<file path="src/rtl/acc_alu.sv">
// acc_alu: WIDTH-bit accumulator ALU with carry/zero/overflow flags, a
// valid/ready request handshake and a multi-cycle shift-add multiply.
module acc_alu #(
  parameter int unsigned WIDTH = 8
) (
  input  logic             clk,
  input  logic             rst,
  input  logic             op_valid,
  output logic             op_ready,
  input  logic [3:0]       opcode,
  input  logic [WIDTH-1:0] A,
  output logic [WIDTH-1:0] C,
  output logic             carry,
  output logic             overflow,
  output logic             zero,
  output logic             busy,
  output logic             done
);

  localparam int unsigned CW  = $clog2(WIDTH);
  localparam int unsigned MSB = WIDTH - 1;

  typedef enum logic [3:0] {
    OP_NOOP  = 4'b0000,
    OP_RESET = 4'b0001,
    OP_LOAD  = 4'b0010,
    OP_ADD   = 4'b0101,
    OP_SUB   = 4'b0110,
    OP_ADDC  = 4'b0111,
    OP_MUL   = 4'b1000,
    OP_AND   = 4'b1001,
    OP_OR    = 4'b1010,
    OP_XOR   = 4'b1011,
    OP_NOT   = 4'b1100,
    OP_SHL   = 4'b1101,
    OP_SHR   = 4'b1110
  } op_t;

  typedef enum logic {
    S_IDLE,
    S_MUL
  } state_t;

  state_t             state;
  state_t             state_next;
  op_t                op;
  logic               accept;
  logic               mul_last;
  logic [2*WIDTH-1:0] mcand;
  logic [2*WIDTH-1:0] prod;
  logic [2*WIDTH-1:0] prod_step;
  logic [WIDTH-1:0]   mplier;
  logic [CW-1:0]      cnt;
  logic [WIDTH-1:0]   acc_next;
  logic               carry_next;
  logic               ovf_next;
  logic [WIDTH:0]     add_sum;
  logic [WIDTH:0]     addc_sum;
  logic [WIDTH-1:0]   sub_diff;

  assign op        = op_t'(opcode);
  assign busy      = (state == S_MUL);
  assign op_ready  = ~busy;
  assign accept    = op_valid && op_ready;
  assign zero      = (C == '0);
  assign mul_last  = (cnt == CW'(WIDTH - 1));
  assign prod_step = mplier[0] ? (prod + mcand) : prod;
  assign add_sum   = {1'b0, C} + {1'b0, A};
  assign addc_sum  = add_sum + {{WIDTH{1'b0}}, carry};
  assign sub_diff  = C - A;

  // Single-cycle result and flag update for the presented opcode.
  always_comb begin
    acc_next   = C;
    carry_next = carry;
    ovf_next   = overflow;
    case (op)
      OP_RESET: begin
        acc_next   = '0;
        carry_next = 1'b0;
        ovf_next   = 1'b0;
      end
      OP_LOAD: begin
        acc_next   = A;
        carry_next = 1'b0;
        ovf_next   = 1'b0;
      end
      OP_ADD: begin
        acc_next   = add_sum[WIDTH-1:0];
        carry_next = add_sum[WIDTH];
        ovf_next   = (C[MSB] == A[MSB]) && (add_sum[MSB] != C[MSB]);
      end
      OP_ADDC: begin
        acc_next   = addc_sum[WIDTH-1:0];
        carry_next = addc_sum[WIDTH];
        ovf_next   = (C[MSB] == A[MSB]) && (addc_sum[MSB] != C[MSB]);
      end
      OP_SUB: begin
        acc_next   = sub_diff;
        carry_next = (C >= A);
        ovf_next   = (C[MSB] != A[MSB]) && (sub_diff[MSB] != C[MSB]);
      end
      OP_AND: begin
        acc_next   = C & A;
        carry_next = 1'b0;
        ovf_next   = 1'b0;
      end
      OP_OR: begin
        acc_next   = C | A;
        carry_next = 1'b0;
        ovf_next   = 1'b0;
      end
      OP_XOR: begin
        acc_next   = C ^ A;
        carry_next = 1'b0;
        ovf_next   = 1'b0;
      end
      OP_NOT: begin
        acc_next = ~C;
        ovf_next = 1'b0;
      end
      OP_SHL: begin
        acc_next   = {C[WIDTH-2:0], 1'b0};
        carry_next = C[MSB];
        ovf_next   = 1'b0;
      end
      OP_SHR: begin
        acc_next   = {1'b0, C[WIDTH-1:1]};
        carry_next = C[0];
        ovf_next   = 1'b0;
      end
      default: ;
    endcase
  end

  // Multiply sequencing: enter on an accepted MUL, leave after WIDTH steps.
  always_comb begin
    state_next = state;
    case (state)
      S_IDLE:  if (accept && (op == OP_MUL)) state_next = S_MUL;
      S_MUL:   if (mul_last) state_next = S_IDLE;
      default: state_next = S_IDLE;
    endcase
  end

  // State register.
  always_ff @(posedge clk) begin
    if (rst) state <= S_IDLE;
    else     state <= state_next;
  end

  // Accumulator, flags, done pulse and shift-add multiplier datapath.
  // The final multiply step writes C from prod_step so the result lands on
  // the same edge as the last partial-product addition.
  always_ff @(posedge clk) begin
    if (rst) begin
      C        <= '0;
      carry    <= 1'b0;
      overflow <= 1'b0;
      done     <= 1'b0;
      mcand    <= '0;
      mplier   <= '0;
      prod     <= '0;
      cnt      <= '0;
    end else begin
      done <= 1'b0;
      if (accept) begin
        if (op == OP_MUL) begin
          mcand  <= {{WIDTH{1'b0}}, C};
          mplier <= A;
          prod   <= '0;
          cnt    <= '0;
        end else begin
          C        <= acc_next;
          carry    <= carry_next;
          overflow <= ovf_next;
          done     <= 1'b1;
        end
      end else if (busy) begin
        prod   <= prod_step;
        mcand  <= mcand << 1;
        mplier <= mplier >> 1;
        cnt    <= cnt + CW'(1);
        if (mul_last) begin
          C        <= prod_step[WIDTH-1:0];
          carry    <= |prod_step[2*WIDTH-1:WIDTH];
          overflow <= 1'b0;
          done     <= 1'b1;
        end
      end
    end
  end

endmodule

</file>
<file path="config.mk">
export PLATFORM = asap7
export DESIGN_NAME = acc_alu
export DESIGN_NICKNAME = d
export VERILOG_FILES = /design/src/rtl/acc_alu.sv
export SDC_FILE = /design/constraint.sdc
export NUM_CORES = 1
export LEC_CHECK = 0
export CAP_MARGIN = 20
export CORE_MARGIN = 2
export CORE_UTILIZATION = 45
export CORNER = BC
export CTS_BUF_LIST = BUFx4_ASAP7_75t_R BUFx8_ASAP7_75t_R
export DETAILED_ROUTE_END_ITERATION = 6
export DONT_BUFFER_PORTS = 1
export PLACE_DENSITY = 0.7
export SYNTH_ARGS = -nofsm -noshare
export SYNTH_HDL_FRONTEND = slang
export SYNTH_SLANG_ARGS = --single-unit
</file>
<file path="constraint.sdc">
# times in ps, capacitances in fF
create_clock -name clk -period 800 [get_ports clk]
set_input_delay 40 -clock clk [delete_from_list [all_inputs] [get_ports clk]]
set_output_delay 40 -clock clk [all_outputs]
set_load 5 [all_outputs]
</file>
<file path="asap7_excerpts/config.mk">
# Some lines of asap7/config.mk
# The design's config.mk overrides what is set with ?=.
export DONT_USE_CELLS          = *x1p*_ASAP7* *xp*_ASAP7*
export DONT_USE_CELLS          += SDF* ICG*
export PLACE_DENSITY ?= 0.60
export MIN_ROUTING_LAYER       ?= M2
export MIN_CLK_ROUTING_LAYER   ?= M4
export MAX_ROUTING_LAYER       ?= M7
</file>
<file path="asap7_excerpts/tech.lef">
# Some lines of asap7/lef/asap7_tech_1x_201209.lef
LAYER M1
  TYPE ROUTING ;
  DIRECTION VERTICAL ;
  PITCH 0.036 ;
  WIDTH 0.018 ;
END M1
LAYER M2
  TYPE ROUTING ;
  DIRECTION HORIZONTAL ;
  WIDTH 0.018 ;
  PITCH 0.045 0.036 ;
END M2
LAYER M3
  TYPE ROUTING ;
  DIRECTION VERTICAL ;
  PITCH 0.036 ;
  WIDTH 0.018 ;
END M3
LAYER M4
  TYPE ROUTING ;
  DIRECTION HORIZONTAL ;
  PITCH 0.048 ;
  WIDTH 0.024 ;
END M4
LAYER M5
  TYPE ROUTING ;
  DIRECTION VERTICAL ;
  PITCH 0.048 ;
  WIDTH 0.024 ;
END M5
LAYER M6
  TYPE ROUTING ;
  DIRECTION HORIZONTAL ;
  PITCH 0.064 ;
  WIDTH 0.032 ;
END M6
LAYER M7
  TYPE ROUTING ;
  DIRECTION VERTICAL ;
  PITCH 0.064 ;
  WIDTH 0.032 ;
  TYPE ROUTING ;
  DIRECTION VERTICAL ;
END M7
# Some lines of asap7/lef/asap7sc7p5t_28_R_1x_220121a.lef
SITE asap7sc7p5t
  CLASS CORE ;
  SIZE 0.054 BY 0.270 ;
END asap7sc7p5t
</file>
<file path="asap7_excerpts/setRC.tcl">
# Some lines of asap7/setRC.tcl
# kohm/um and fF/um, for estimates until the routed wires are extracted.
set_layer_rc -layer M2 -resistance 4.62311E-02 -capacitance 1.84542E-01
set_layer_rc -layer M3 -resistance 3.63251E-02 -capacitance 1.53955E-01
set_layer_rc -layer M4 -resistance 2.03083E-02 -capacitance 1.89434E-01
set_layer_rc -layer M5 -resistance 1.93005E-02 -capacitance 1.71593E-01
set_layer_rc -layer M6 -resistance 1.18619E-02 -capacitance 1.76146E-01
set_layer_rc -layer M7 -resistance 1.25311E-02 -capacitance 1.47030E-01
set_wire_rc -signal -resistance 3.23151E-02 -capacitance 1.73323E-01
set_wire_rc -clock -resistance 5.13971E-02 -capacitance 1.44549E-01
</file>
<file path="asap7_excerpts/cells.lib">
/* An excerpt, not the whole library; the values are those that the flow read. It holds, for a
   selection of cell families, the type with the most total area after synthesis (run 1). Some cells
   of the worst setup path after layout (run 1) are included. Some of that path's arcs have their
   delay table, with only the index points near the path's slews and loads. All files have the units
   and conditions of the first. Everything else is left out. */
/* asap7/lib/NLDM/asap7sc7p5t_AO_RVT_FF_nldm_211120.lib.gz */
library (asap7sc7p5t_AO_RVT_FF_nldm_211120) {
  delay_model : table_lookup;
  capacitive_load_unit (1,ff);
  leakage_power_unit : "1pW";
  time_unit : "1ps";
  voltage_unit : "1V";
  input_threshold_pct_fall : 50;
  input_threshold_pct_rise : 50;
  nom_temperature : 0;
  nom_voltage : 0.77;
  output_threshold_pct_fall : 50;
  output_threshold_pct_rise : 50;
  slew_lower_threshold_pct_fall : 10;
  slew_lower_threshold_pct_rise : 10;
  slew_upper_threshold_pct_fall : 90;
  slew_upper_threshold_pct_rise : 90;
  operating_conditions (PVT_0P77V_0C) {
    process : 1;
    temperature : 0;
    voltage : 0.77;
  }
  lu_table_template (delay_template_7x7_x1) {
    variable_1 : input_net_transition;
    variable_2 : total_output_net_capacitance;
  }
  cell (AO21x1_ASAP7_75t_R) {
    area : 0.08748;
    leakage_power () {
      value : 82.0151;
    }
    pin (Y) {
      direction : output;
      function : "(A1 * A2) + (B)";
      timing () {
        related_pin : "A2";
        timing_sense : positive_unate;
        timing_type : combinational;
        cell_fall (delay_template_7x7_x1) {
          index_1 ("5, 10, 20");
          index_2 ("2.88, 5.76");
          values ( \
            "19.4653, 26.3651", \
            "20.8193, 27.7271", \
            "23.4778, 30.3877" \
          );
        }
      }
    }
    pin (A1) {
      direction : input;
      capacitance : 0.620008;
    }
    pin (A2) {
      direction : input;
      capacitance : 0.634173;
    }
    pin (B) {
      direction : input;
      capacitance : 0.634463;
    }
  }
}
/* asap7/lib/NLDM/asap7sc7p5t_INVBUF_RVT_FF_nldm_220122.lib.gz */
library (asap7sc7p5t_INVBUF_RVT_FF_nldm_211120) {
  lu_table_template (delay_template_7x7_x1) {
    variable_1 : input_net_transition;
    variable_2 : total_output_net_capacitance;
  }
  cell (INVx1_ASAP7_75t_R) {
    area : 0.04374;
    pin (Y) {
      direction : output;
      function : "!A";
      timing () {
        related_pin : "A";
        timing_sense : negative_unate;
        timing_type : combinational;
        cell_rise (delay_template_7x7_x1) {
          index_1 ("80, 160");
          index_2 ("11.52, 23.04");
          values ( \
            "59.6935, 89.9615", \
            "80.5968, 117.616" \
          );
        }
      }
    }
    pin (A) {
      direction : input;
      capacitance : 0.683716;
    }
  }
}
/* asap7/lib/NLDM/asap7sc7p5t_OA_RVT_FF_nldm_211120.lib.gz */
library (asap7sc7p5t_OA_RVT_FF_nldm_211120) {
  lu_table_template (delay_template_7x7_x1) {
    variable_1 : input_net_transition;
    variable_2 : total_output_net_capacitance;
  }
  cell (OA211x2_ASAP7_75t_R) {
    area : 0.11664;
    pin (Y) {
      direction : output;
      function : "(A1 * B * C) + (A2 * B * C)";
      timing () {
        related_pin : "A2";
        timing_sense : positive_unate;
        timing_type : combinational;
        cell_rise (delay_template_7x7_x1) {
          index_1 ("5, 10");
          index_2 ("1.44, 2.88");
          values ( \
            "18.9111, 21.8162", \
            "20.1129, 22.9737" \
          );
        }
      }
    }
    pin (A1) {
      direction : input;
      capacitance : 0.541166;
    }
    pin (A2) {
      direction : input;
      capacitance : 0.570419;
    }
    pin (B) {
      direction : input;
      capacitance : 0.437017;
    }
    pin (C) {
      direction : input;
      capacitance : 0.447261;
    }
  }
  cell (OA21x2_ASAP7_75t_R) {
    area : 0.10206;
    leakage_power () {
      value : 118.393;
    }
    pin (Y) {
      direction : output;
      function : "(A1 * B) + (A2 * B)";
    }
    pin (A1) {
      direction : input;
      capacitance : 0.618357;
    }
    pin (A2) {
      direction : input;
      capacitance : 0.64849;
    }
    pin (B) {
      direction : input;
      capacitance : 0.636321;
    }
  }
}
/* asap7/lib/NLDM/asap7sc7p5t_SIMPLE_RVT_FF_nldm_211120.lib.gz */
library (asap7sc7p5t_SIMPLE_RVT_FF_nldm_250407) {
  lu_table_template (delay_template_7x7) {
    variable_1 : input_net_transition;
    variable_2 : total_output_net_capacitance;
  }
  cell (AND2x2_ASAP7_75t_R) {
    area : 0.08748;
    cell_leakage_power : 91.3895;
    leakage_power () {
      value : 91.3895;
    }
    pin (Y) {
      direction : output;
      function : "(A * B)";
    }
    pin (A) {
      direction : input;
      capacitance : 0.565527;
    }
    pin (B) {
      direction : input;
      capacitance : 0.577011;
    }
  }
  cell (OR5x1_ASAP7_75t_R) {
    area : 0.11664;
    pin (Y) {
      direction : output;
      function : "(A) + (B) + (C) + (D) + (E)";
      timing () {
        related_pin : "C";
        timing_sense : positive_unate;
        timing_type : combinational;
        cell_fall (delay_template_7x7) {
          index_1 ("5, 10");
          index_2 ("0.72, 1.44, 2.88");
          values ( \
            "29.7342, 32.9143, 38.0693", \
            "30.6795, 33.8577, 39.0094" \
          );
        }
      }
    }
    pin (A) {
      direction : input;
      capacitance : 0.56734;
    }
    pin (B) {
      direction : input;
      capacitance : 0.522478;
    }
    pin (C) {
      direction : input;
      capacitance : 0.520474;
    }
    pin (D) {
      direction : input;
      capacitance : 0.52088;
    }
    pin (E) {
      direction : input;
      capacitance : 0.561649;
    }
  }
  cell (XNOR2x2_ASAP7_75t_R) {
    area : 0.16038;
    cell_leakage_power : 154.365;
    leakage_power () {
      value : 154.365;
    }
    pin (Y) {
      direction : output;
      function : "(A * B) + (!A * !B)";
    }
    pin (A) {
      direction : input;
      capacitance : 1.08224;
    }
    pin (B) {
      direction : input;
      capacitance : 1.01434;
    }
  }
}
/* asap7/lib/NLDM/asap7sc7p5t_SEQ_RVT_FF_nldm_220123.lib */
library (asap7sc7p5t_SEQ_RVT_FF_nldm_220123) {
  lu_table_template (delay_template_7x7) {
    variable_1 : input_net_transition;
    variable_2 : total_output_net_capacitance;
  }
  cell (DFFHQNx1_ASAP7_75t_R) {
    area : 0.2916;
    leakage_power () {
      value : 150.698;
    }
    pin (QN) {
      direction : output;
      function : "IQN";
      timing () {
        related_pin : "CLK";
        timing_sense : non_unate;
        timing_type : rising_edge;
        cell_fall (delay_template_7x7) {
          index_1 ("20, 40");
          index_2 ("5.76, 11.52, 23.04");
          values ( \
            "54.6668, 69.46, 96.7046", \
            "58.5865, 73.3693, 100.627" \
          );
        }
      }
    }
    pin (CLK) {
      direction : input;
      capacitance : 0.52201;
    }
    pin (D) {
      direction : input;
      capacitance : 0.62135;
    }
    ff (IQN,IQNN) {
      clocked_on : "CLK";
      next_state : "!D";
    }
  }
}
</file>
# Use of the excerpt's cells after synthesis (run 1)
# synth_cells_by_type
cell	n	total_area_um2
DFFHQNx1	55	16.038
AND2x2	57	4.986
OA21x2	48	4.899
AO21x1	48	4.199
XNOR2x2	26	4.170
OA211x2	29	3.383
INVx1	47	2.056
OR5x1	7	0.816
types not in the excerpt (39)	426	47.181
total	743	87.728

# Worst setup path after layout (run 1), arc by arc
# Extracted parasitics: loads include the wires, and delays are computed at the effective capacitance, not at the whole load.
# layout_launch
kind	reg2reg
launch_clk_at_ps	46.0
# layout_path_arcs
cell	arc	edges	input_wire_delay_ps	input_slew_ps	output_load_fF	cell_delay_ps
DFFHQNx1	CLK to QN	rise to fall	0.0	24.1	14.91	75.8
INVx1	A to Y	fall to rise	4.7	88.5	14.32	68.2
AOI221x1	B2 to Y	rise to fall	1.5	102.4	2.85	33.3
AO211x2	C to Y	fall to fall	0.1	46.1	1.96	25.7
AO21x1	A2 to Y	fall to fall	0.1	10.0	3.57	22.2
OR4x1	A to Y	fall to fall	0.6	21.8	0.69	25.8
OR5x1	C to Y	fall to fall	0.1	9.6	1.21	32.7
OAI22x1	B1 to Y	fall to rise	0.1	14.0	2.12	14.7
OR5x1	D to Y	rise to rise	0.4	22.5	0.94	20.1
OA211x2	A2 to Y	rise to rise	0.1	9.4	0.71	18.5
# layout_capture
arrival_ps	390.7
t_required_ps	839.8
path_slack_ps	449.1

==> run metrics, run 1 <==
RSZ-0062 raised after global routing=no; fin crit share=43.9%; Synth Register Bits=55; worst path cell trace=INVx1 -> AOI221x1 -> AO211x2 -> AO21x1 -> OR4x1 -> OR5x1 -> OAI22x1 -> OR5x1 -> OA211x2; Final Hold Vio Count=0; Placed Area=86.1 um^2; normalized max-slew margin=40.5%; Synth cell types=47; GR Overflow Total=0; CP endpoint kind=register; Int Pwr=0.000162 W; CP Max Fanout=15; # H-tree levels=2; routed vias/inst=8.52; port bufs=0; CTS Buf Count=5; first-pass GRT wire length=3240 um; Clock Tree Buf Depth=2; Starting Density=45.9%; Layout area overhead=-0.682%; f_max=2850 MHz; switching share of total power=34.6%; max-slew violations=0; Rows=51; worst min path class=primary input to register; full die area=323 um^2; synthesized instance count=743; Crit path required time=840 ps; FF+latch area=16.0 um^2; MaxCap Viol Count=0; drt pass-1 iters=4; RePlAce Congestion=0.583; share of the synthesized area in the top cell type=18.3%; critical path's slowest cell=DFFHQNx1; Worst Hold Slack=7.98 ps; Comb pwr share=31.4%; cell mode on critical path=OR5x1; CTS tree=done; Syn Area/Cell=0.118 um^2; switching pwr=0.0000855 W; Reg power frac=45.6%; antenna viol nets, final=0; DRC violations left=0; clock skew=4.08 ps; Setup Viol. Count Final=0; core area=191 um^2; Warnings, synthesis=1; clk root buf=BUFx4; Cell Area, Synth=87.7 um^2; worst setup margin=449 ps; Die X=18.0 um; commonest cells in the netlist=AND2x2, DFFHQNx1; Post-CTS Resized=0; io pins=29; antenna fix cells=0; CP startpoint kind=register; number of global-route vias before repair=6,159; detailed-route via count=6,787; layout net count=713; Synth Flop Type=DFFHQNx1; CTS Sinks=55; Clock Latency Late Sink=47 ps; Filler cells=969; Clk pwr share=23.0%; multi-input logic area=64.7 um^2; most frequent cell after synthesis=AND2x2; Iteration-0 DRC Markers=197; most area-consuming cells after synthesis=DFFHQNx1, AND2x2, OA21x2, AND3x1, AO21x1; DR WL/cell=2.63 um; Arrival @ worst endpoint=391 ps; crit-path leading delay family=compound AO/OA/AOI/OAI gates; largest net degree at the start of global routing=45; Seq/Total Area, Yosys=18.3%; Worst-path clk slew=26 ps; hpwl dp=1560 um; CP Buf/Inv Count=1; status=finished clean; slew at the pin closest to its max-slew limit=190 ps; delay of the slowest cell on the worst path=76 ps; post-CTS setup buffer count=0; final worst path period need=351 ps; final setup TNS=0 ps; share of flip-flops with an asynchronous set or reset=0%; Mapped Nets=762; Lkg Pwr=59.0 nW; Die Y=18.0 um; Setup WS pre-CTS=452 ps; leading area contributor after synthesis=DFFHQNx1; cell area after layout=87.1 um^2; Tot GR Track Use=7.69%; Worst IR Drop VDD=1320 uV; share of cells above drive strength 1=37.0%; routed wire length=2090 um; WS Path Type=register to register; P per Cell Area=2840 nW/um^2
[final cells by class]
class                           instances  share of cell area [%]
Clock inverter                          3                   0.552
Tap cell                              102                    3.41
Inverter                               50                    2.56
Multi-Input combinational cell        580                    74.3
Sequential cell                        55                    18.4
Timing Repair Buffer                    2                   0.184
Clock buffer                            5                   0.586
[worst register-to-register path, stage delays in order, from the launching register on]
cell      delay, ps
DFFHQNx1         76
INVx1            73
AOI221x1         35
AO211x2          26
AO21x1           22
OR4x1            26
OR5x1            33
OAI22x1          15
OR5x1            21
OA211x2          19
[final timing paths]
path / startpoint / endpoint / slack [ps] / depth (start not counted)
setup / recovery: C[2]$_SDFFE_PP0P_ / carry$_SDFFE_PP0P_ / 449 / 9
hold / removal: rst / carry$_SDFFE_PP0P_ / 8 / 2
setup reg to reg: C[2]$_SDFFE_PP0P_ / carry$_SDFFE_PP0P_ / 449 / 9
hold reg to reg: mplier[6]$_SDFFE_PP0P_ / mplier[6]$_SDFFE_PP0P_ / 42 / 1
[sequential cells by signal (all words and copies together) (netlist names)]
signal    cells
done          1
C             8
carry         1
overflow      1
mcand        16
prod         16
mplier        8
busy          1
cnt           3
[layer usage]
layer | wire, um | global-route usage, % | vias to the layer above
M1 | - | - | 2556
M2 | 729 | 16.4 | 3731
M3 | 1090 | 17.0 | 458
M4 | 225 | 2.02 | 42
M5 | 44 | 1.43 | 0
M6 | 0 | 0 | 0
M7 | 0 | 0 | -
[repair_timing]
| item | 4_1_cts | 5_1_grt |
|---|---|---|
| setup endpoints to repair | 0 | 0 |
| hold endpoints to repair | 27 | 0 |
| hold buffers | 1 | 0 |
[cell families after synthesis]
logic type | share of synthesized area [%]
simple gates | 29.1
compound gates | 33.0
buf+inv | 7.93
flops | 18.3
xor+xnor | 9.06
fa+ha+maj | 2.73
[cell usage in the layout, fill, tap and decap left out, drive strengths merged, types with 12 or more instances in the layout]
cell / count
AND2: 57
DFFHQN: 55
INV: 52
AO21: 49
AND3: 48
OA21: 48
NOR2: 42
OR3: 39
NAND2: 36
XNOR2: 32
OA211: 29
OR2: 27
AO221: 19
OAI21: 17
XOR2: 17
AOI21: 15
AO22: 12
MAJ: 12
[stage by stage]
stage | std cells | util, % | total power, W
final | 797 | 45.6 | 0.000247
after global routing | 797 | 45.6 | 0.000254
after CTS | 797 | 45.6 | 0.000247
after detailed placement | 788 | 45.0 | 0.000193
after global placement | 788 | 45.0 | 0.000192
after floorplan | 743 | - | 0.000192
[power groups by stage]
stage | Clock, W | Sequential [W] | Combinational (W)
after floorplan | 0 | 0.000112 | 0.0000792
after global placement | 0 | 0.000117 | 0.0000753
after detailed placement | 0 | 0.000117 | 0.0000757
after CTS | 0.0000574 | 0.000113 | 0.0000773
after global routing | 0.0000600 | 0.000113 | 0.0000806
final | 0.0000568 | 0.000113 | 0.0000777
No activity file was read; power rests on OpenSTA's default activity.
==> inputs of run 2 (changes only) <==
- PLACE_DENSITY: 0.7 -> 0.72
- clock period: 800 -> 320 ps (I/O delays scaled with it)
==> run metrics, run 2 (synthesis results as in run 1) <==
Die X=18.0 um; Post-CTS Resized=0; clk root buf=BUFx4; M2 Wirelength=770 um; CTS Sinks=55; RePlAce Congestion=0.595; antenna fix cells=0; placed insts=817; WHS Path Cells=4; CP Max Fanout=5; Rows=51; top sig layer=M5; CP Depth=11; Setup Viol. Count Final=0; HP Start=A[1]; Die Y=18.0 um; commonest non-fill, non-tap cell in the layout=AND2x2; port bufs=0; biggest regs=mcand x16, prod x16; internal reg-to-reg setup slack=14 ps; P per Cell Area=6930 nW/um^2; FF+latch area=16.0 um^2; # H-tree levels=2; CP endpoint kind=register; Worst IR Drop VDD=2460 uV; Final Non-Filler Cells=838; slew at the pin closest to its max-slew limit=162 ps; worst min path class=primary input to register; core area=191 um^2; Worst Hold Slack=1.37 ps; CTS tree=done; routed vias/inst=8.47; full die area=323 um^2; reg2reg end=carry$_SDFFE_PP0P_; WHS Endpoint=C[1]$_SDFFE_PP0P_; Placed Area=88.7 um^2; Arrival @ worst endpoint=352 ps; share of cells above drive strength 1=40.5%; Worst-path clk slew=26 ps; layout net count=754; Starting Density=45.9%; Final Hold Vio Count=0; CP Buf/Inv Count=0; clock skew=4.30 ps; Crit path required time=366 ps; number of global-route vias before repair=6,360; Critical R2R Launch=mcand[0]$_SDFFE_PP0P_; largest net degree at the start of global routing=45; Pwr Total=0.000626 W; routed wire length on M4=246 um; f_max=3270 MHz; critical path's slowest cell=DFFHQNx1; delay of the slowest cell on the worst path=50 ps; fin crit share=95.5%; Iteration-0 DRC Markers=186; Clock Tree Buf Depth=2; multi-input logic area=64.7 um^2; antenna viol nets, final=0; final worst path period need=306 ps; crit-path leading delay family=simple AND/OR/NAND/NOR gates; hold-fix buffer count after cts=12; max-slew violations=0; most frequent cells in the layout=AND2x2, DFFHQNx1, AND3x1, AO21x1, OA21x2; Lkg Pwr=63.1 nW; cell area after layout=90.4 um^2; detailed-route via count=7,102; worst path cell trace=NOR2x1 -> FAx1 -> MAJx2 -> MAJx2 -> OA222x2 -> AND4x1 -> OR4x2 -> AO21x1 -> AND4x1 -> OR5x1 -> OA211x2; CTS Buf Count=5; M3 Wirelength=1030 um; normalized max-slew margin=49.4%; hpwl dp=1550 um; final setup TNS=0 ps; RSZ-0062 raised after global routing=no; MaxCap Viol Count=0; Layout area overhead=2.99%; Tot GR Track Use=7.63%; DR WL/cell=2.50 um; CP startpoint kind=register; io pins=29; Register-to-Register Path Depth=11; Clock Latency Late Sink=48 ps; first-pass GRT wire length=3250 um; DRC violations left=0; post-CTS setup buffer count=0; routed wire length=2100 um; GR Overflow Total=0; drt pass-1 iters=4; status=finished clean; WS Path Type=register to register; Filler cells=964
run 2: changes by cell type in the layout (fill, tap and decap cells not counted):
| cell | delta |
|---|---|
| BUFx2 | +12 |
| BUFx3 | +28 |
| BUFx6f | +1 |
| CKINVDCx5p33 | -1 |
| INVx4 | +2 |
| INVx5 | -1 |
run 2: metrics by stage:
stage	utilization [%]	setup WS [ps]
global route	47.3	7.26
CTS	47.2	16.4
global placement	46.4	14.9
finish	47.3	14.3
floorplan	-	11.8
detailed placement	46.4	12.1
run 2: final cells by class:
cell class	count	share of cell area [%]
Multi-Input combinational cell	580	71.6
Sequential cell	55	17.8
Timing Repair Buffer	43	4.02
Tap cell	102	3.29
Inverter	50	2.47
Clock buffer	5	0.565
Clock inverter	3	0.258
run 2: tightest hold or removal path: cells and delay by family:
kind / cells / cell delay, ps
AO/OA/AOI/OAI: 3 / 40
AND/OR/NAND/NOR: 1 / 6
run 2: metal layers:
layer | up-vias | GRT usage (%)
M7 | - | 0
M6 | 0 | 0
M5 | 0 | 1.10
M4 | 49 | 2.14
M3 | 478 | 15.9
M2 | 3939 | 17.6
M1 | 2636 | -
run 2: how the worst max path moves through the flow:
stage,from,to
final,mcand[0]$_SDFFE_PP0P_,carry$_SDFFE_PP0P_
after CTS,mcand[0]$_SDFFE_PP0P_,prod[10]$_SDFFE_PP0P_
after floorplan,prod[1]$_SDFFE_PP0P_,carry$_SDFFE_PP0P_
after detailed placement,mcand[0]$_SDFFE_PP0P_,prod[10]$_SDFFE_PP0P_
after global placement,mcand[0]$_SDFFE_PP0P_,prod[10]$_SDFFE_PP0P_
after global routing,C[1]$_SDFFE_PP0P_,overflow$_SDFFE_PP0P_
run 2: report_power, final:
part           leakage [nW]  internal, W  switching, W
combinational          53.5     0.000103      0.000111
sequential             9.05     0.000266    0.00000932
clock                 0.544    0.0000432     0.0000931
total                  63.1     0.000412      0.000214
==> inputs of run 3 (changes only) <==
- RECOVER_POWER: unset -> 50
==> run metrics, run 3 (synthesis results as in run 1) <==
worst path cell trace=FAx1 -> OR2x2 -> AO221x1 -> AND3x1 -> OR3x1 -> NOR2x1 -> AND4x1 -> OA21x2 -> AO221x1 -> AO32x1; DRC violations left=0; commonest non-fill, non-tap cell in the layout=AND2x2; CP Max Fanout=6; M2 Wirelength=780 um; Filler cells=969; CP endpoint kind=register; core area=191 um^2; Comb pwr share=34.1%; fin crit share=95.2%; io pins=29; Arrival @ worst endpoint=342 ps; cell mode on critical path=AO221x1; largest net degree at the start of global routing=45; final setup TNS=0 ps; CP startpoint=C[1]$_SDFFE_PP0P_; layout net count=754; Clock Tree Buf Depth=2; Tot GR Track Use=7.63%; Worst-path clk slew=26 ps; routed vias/inst=8.48; Placed Area=88.7 um^2; share of cells above drive strength 1=40.5%; max-slew violations=0; routed wire length=2100 um; cell area after layout=90.1 um^2; P per Cell Area=6930 nW/um^2; delay of the slowest cell on the worst path=64 ps; DR WL/cell=2.50 um; M3 Wirelength=1030 um; Register-to-Register Path Depth=10; CP Depth=10; Int Pwr=0.000411 W; f_max=3280 MHz; routed wire length on M4=240 um; Lkg Pwr=62.5 nW; antenna viol nets, final=0; internal reg-to-reg setup slack=15 ps; final worst path period need=305 ps; GR Overflow Total=0; status=finished clean; number of global-route vias before repair=6,360; Clk pwr share=21.8%; port bufs=0; critical path's slowest cell=DFFHQNx1; CTS Buf Count=5; clk root buf=BUFx4; CP startpoint kind=register; CTS tree=done; Clock Latency Late Sink=48 ps; switching share of total power=34.2%; Layout area overhead=2.71%; most frequent cells in the layout=AND2x2, DFFHQNx1, AND3x1, AO21x1, OA21x2; Iteration-0 DRC Markers=222; reg2reg end=overflow$_SDFFE_PP0P_; Rows=51; hpwl dp=1550 um; biggest regs=mcand x16, prod x16; Crit path required time=358 ps; Reg power frac=44.1%; crit-path leading delay family=simple AND/OR/NAND/NOR gates; Post-CTS Resized=0; RePlAce Congestion=0.595; CP Buf/Inv Count=0; # H-tree levels=2; crit path capture=overflow$_SDFFE_PP0P_; WS Path Type=register to register; Critical R2R Launch=C[1]$_SDFFE_PP0P_; MaxCap Viol Count=0; worst min path class=primary input to register; switching pwr=0.000213 W; antenna fix cells=0; first-pass GRT wire length=3250 um; Setup Viol. Count Final=0; RSZ-0062 raised after global routing=no; Die X=18.0 um; Starting Density=45.9%; slew at the pin closest to its max-slew limit=163 ps; CTS Sinks=55; normalized max-slew margin=49.1%; detailed-route via count=7,103; Die Y=18.0 um; WHS Path Cells=4; clock skew=4.53 ps; full die area=323 um^2; Worst IR Drop VDD=2450 uV; Final Hold Vio Count=0; drt pass-1 iters=5
run 3: changes by cell type in the layout (fill, tap and decap cells not counted):
| cell | delta |
|---|---|
| BUFx3 | -12 |
| BUFx2 | +13 |
| BUFx6f | -1 |
run 3: layout make-up:
type / count / area [um^2] / share of cell area, %
clock buffer: 5 / 0.510 / 0.566
clock inverter: 3 / 0.233 / 0.259
inverter: 50 / 2.23 / 2.48
multi-input combinational: 580 / 64.7 / 71.8
sequential: 55 / 16.0 / 17.8
tap: 102 / 2.97 / 3.30
timing repair buffer: 43 / 3.38 / 3.75
run 3: layer usage:
| metal | up-vias | part of all wire [%] | global-route usage [%] |
|---|---|---|---|
| M4 | 39 | 11 | 2.14 |
| M5 | 0 | 2.1 | 1.10 |
| M6 | 0 | 0 | 0 |
| M7 | - | 0 | 0 |
| M3 | 506 | 49 | 15.9 |
| M2 | 3923 | 37 | 17.6 |
| M1 | 2635 | - | - |
run 3: power groups by stage:
stage	logic (W)	clock network, W	registers [W]
floorplan	0.000198	0	0.000281
global placement	0.000203	0	0.000286
detailed placement	0.000205	0	0.000286
CTS	0.000213	0.000138	0.000275
global route	0.000220	0.000145	0.000276
finish	0.000213	0.000136	0.000275
run 3: what timing repair did:
| item | in CTS | in global routing |
|---|---|---|
| endpoints found under the hold margin | 29 | 1 |
| hold buffers | 12 | 1 |
| setup buffers | 0 | 0 |
run 3: worst reg2reg max path, stage by stage, from the launching register on:
cell and delay [ps]:
DFFHQNx1 64, FAx1 35, OR2x2 26, AO221x1 24, AND3x1 19, OR3x1 25
NOR2x1 14, AND4x1 29, OA21x2 19, AO221x1 20, AO32x1 18
run 3: per-stage QoR:
step | cells | utilization (%) | total power [W] | setup WS, ps | hold slack, ps
final | 838 | 47.2 | 0.000624 | 15.4 | 1.43
after global routing | 838 | 47.2 | 0.000640 | 7.73 | 1.61
after CTS | 837 | 47.2 | 0.000626 | 16.4 | 0.377
after detailed placement | 817 | 46.4 | 0.000490 | 12.1 | 19.9
after global placement | 817 | 46.4 | 0.000489 | 14.9 | 19.8
after floorplan | 743 | - | 0.000479 | 11.8 | 32.0
run 3: how the worst min path moves through the flow:
stage / start / end / slack, ps
after floorplan: rst / busy$_SDFF_PP0_ / 32
final: A[1] / C[1]$_SDFFE_PP0P_ / 1
after CTS: A[4] / mplier[4]$_SDFFE_PP0P_ / 0.4
after global placement: rst / C[5]$_SDFFE_PP0P_ / 20
after detailed placement: rst / C[5]$_SDFFE_PP0P_ / 20
after global routing: A[1] / C[1]$_SDFFE_PP0P_ / 2
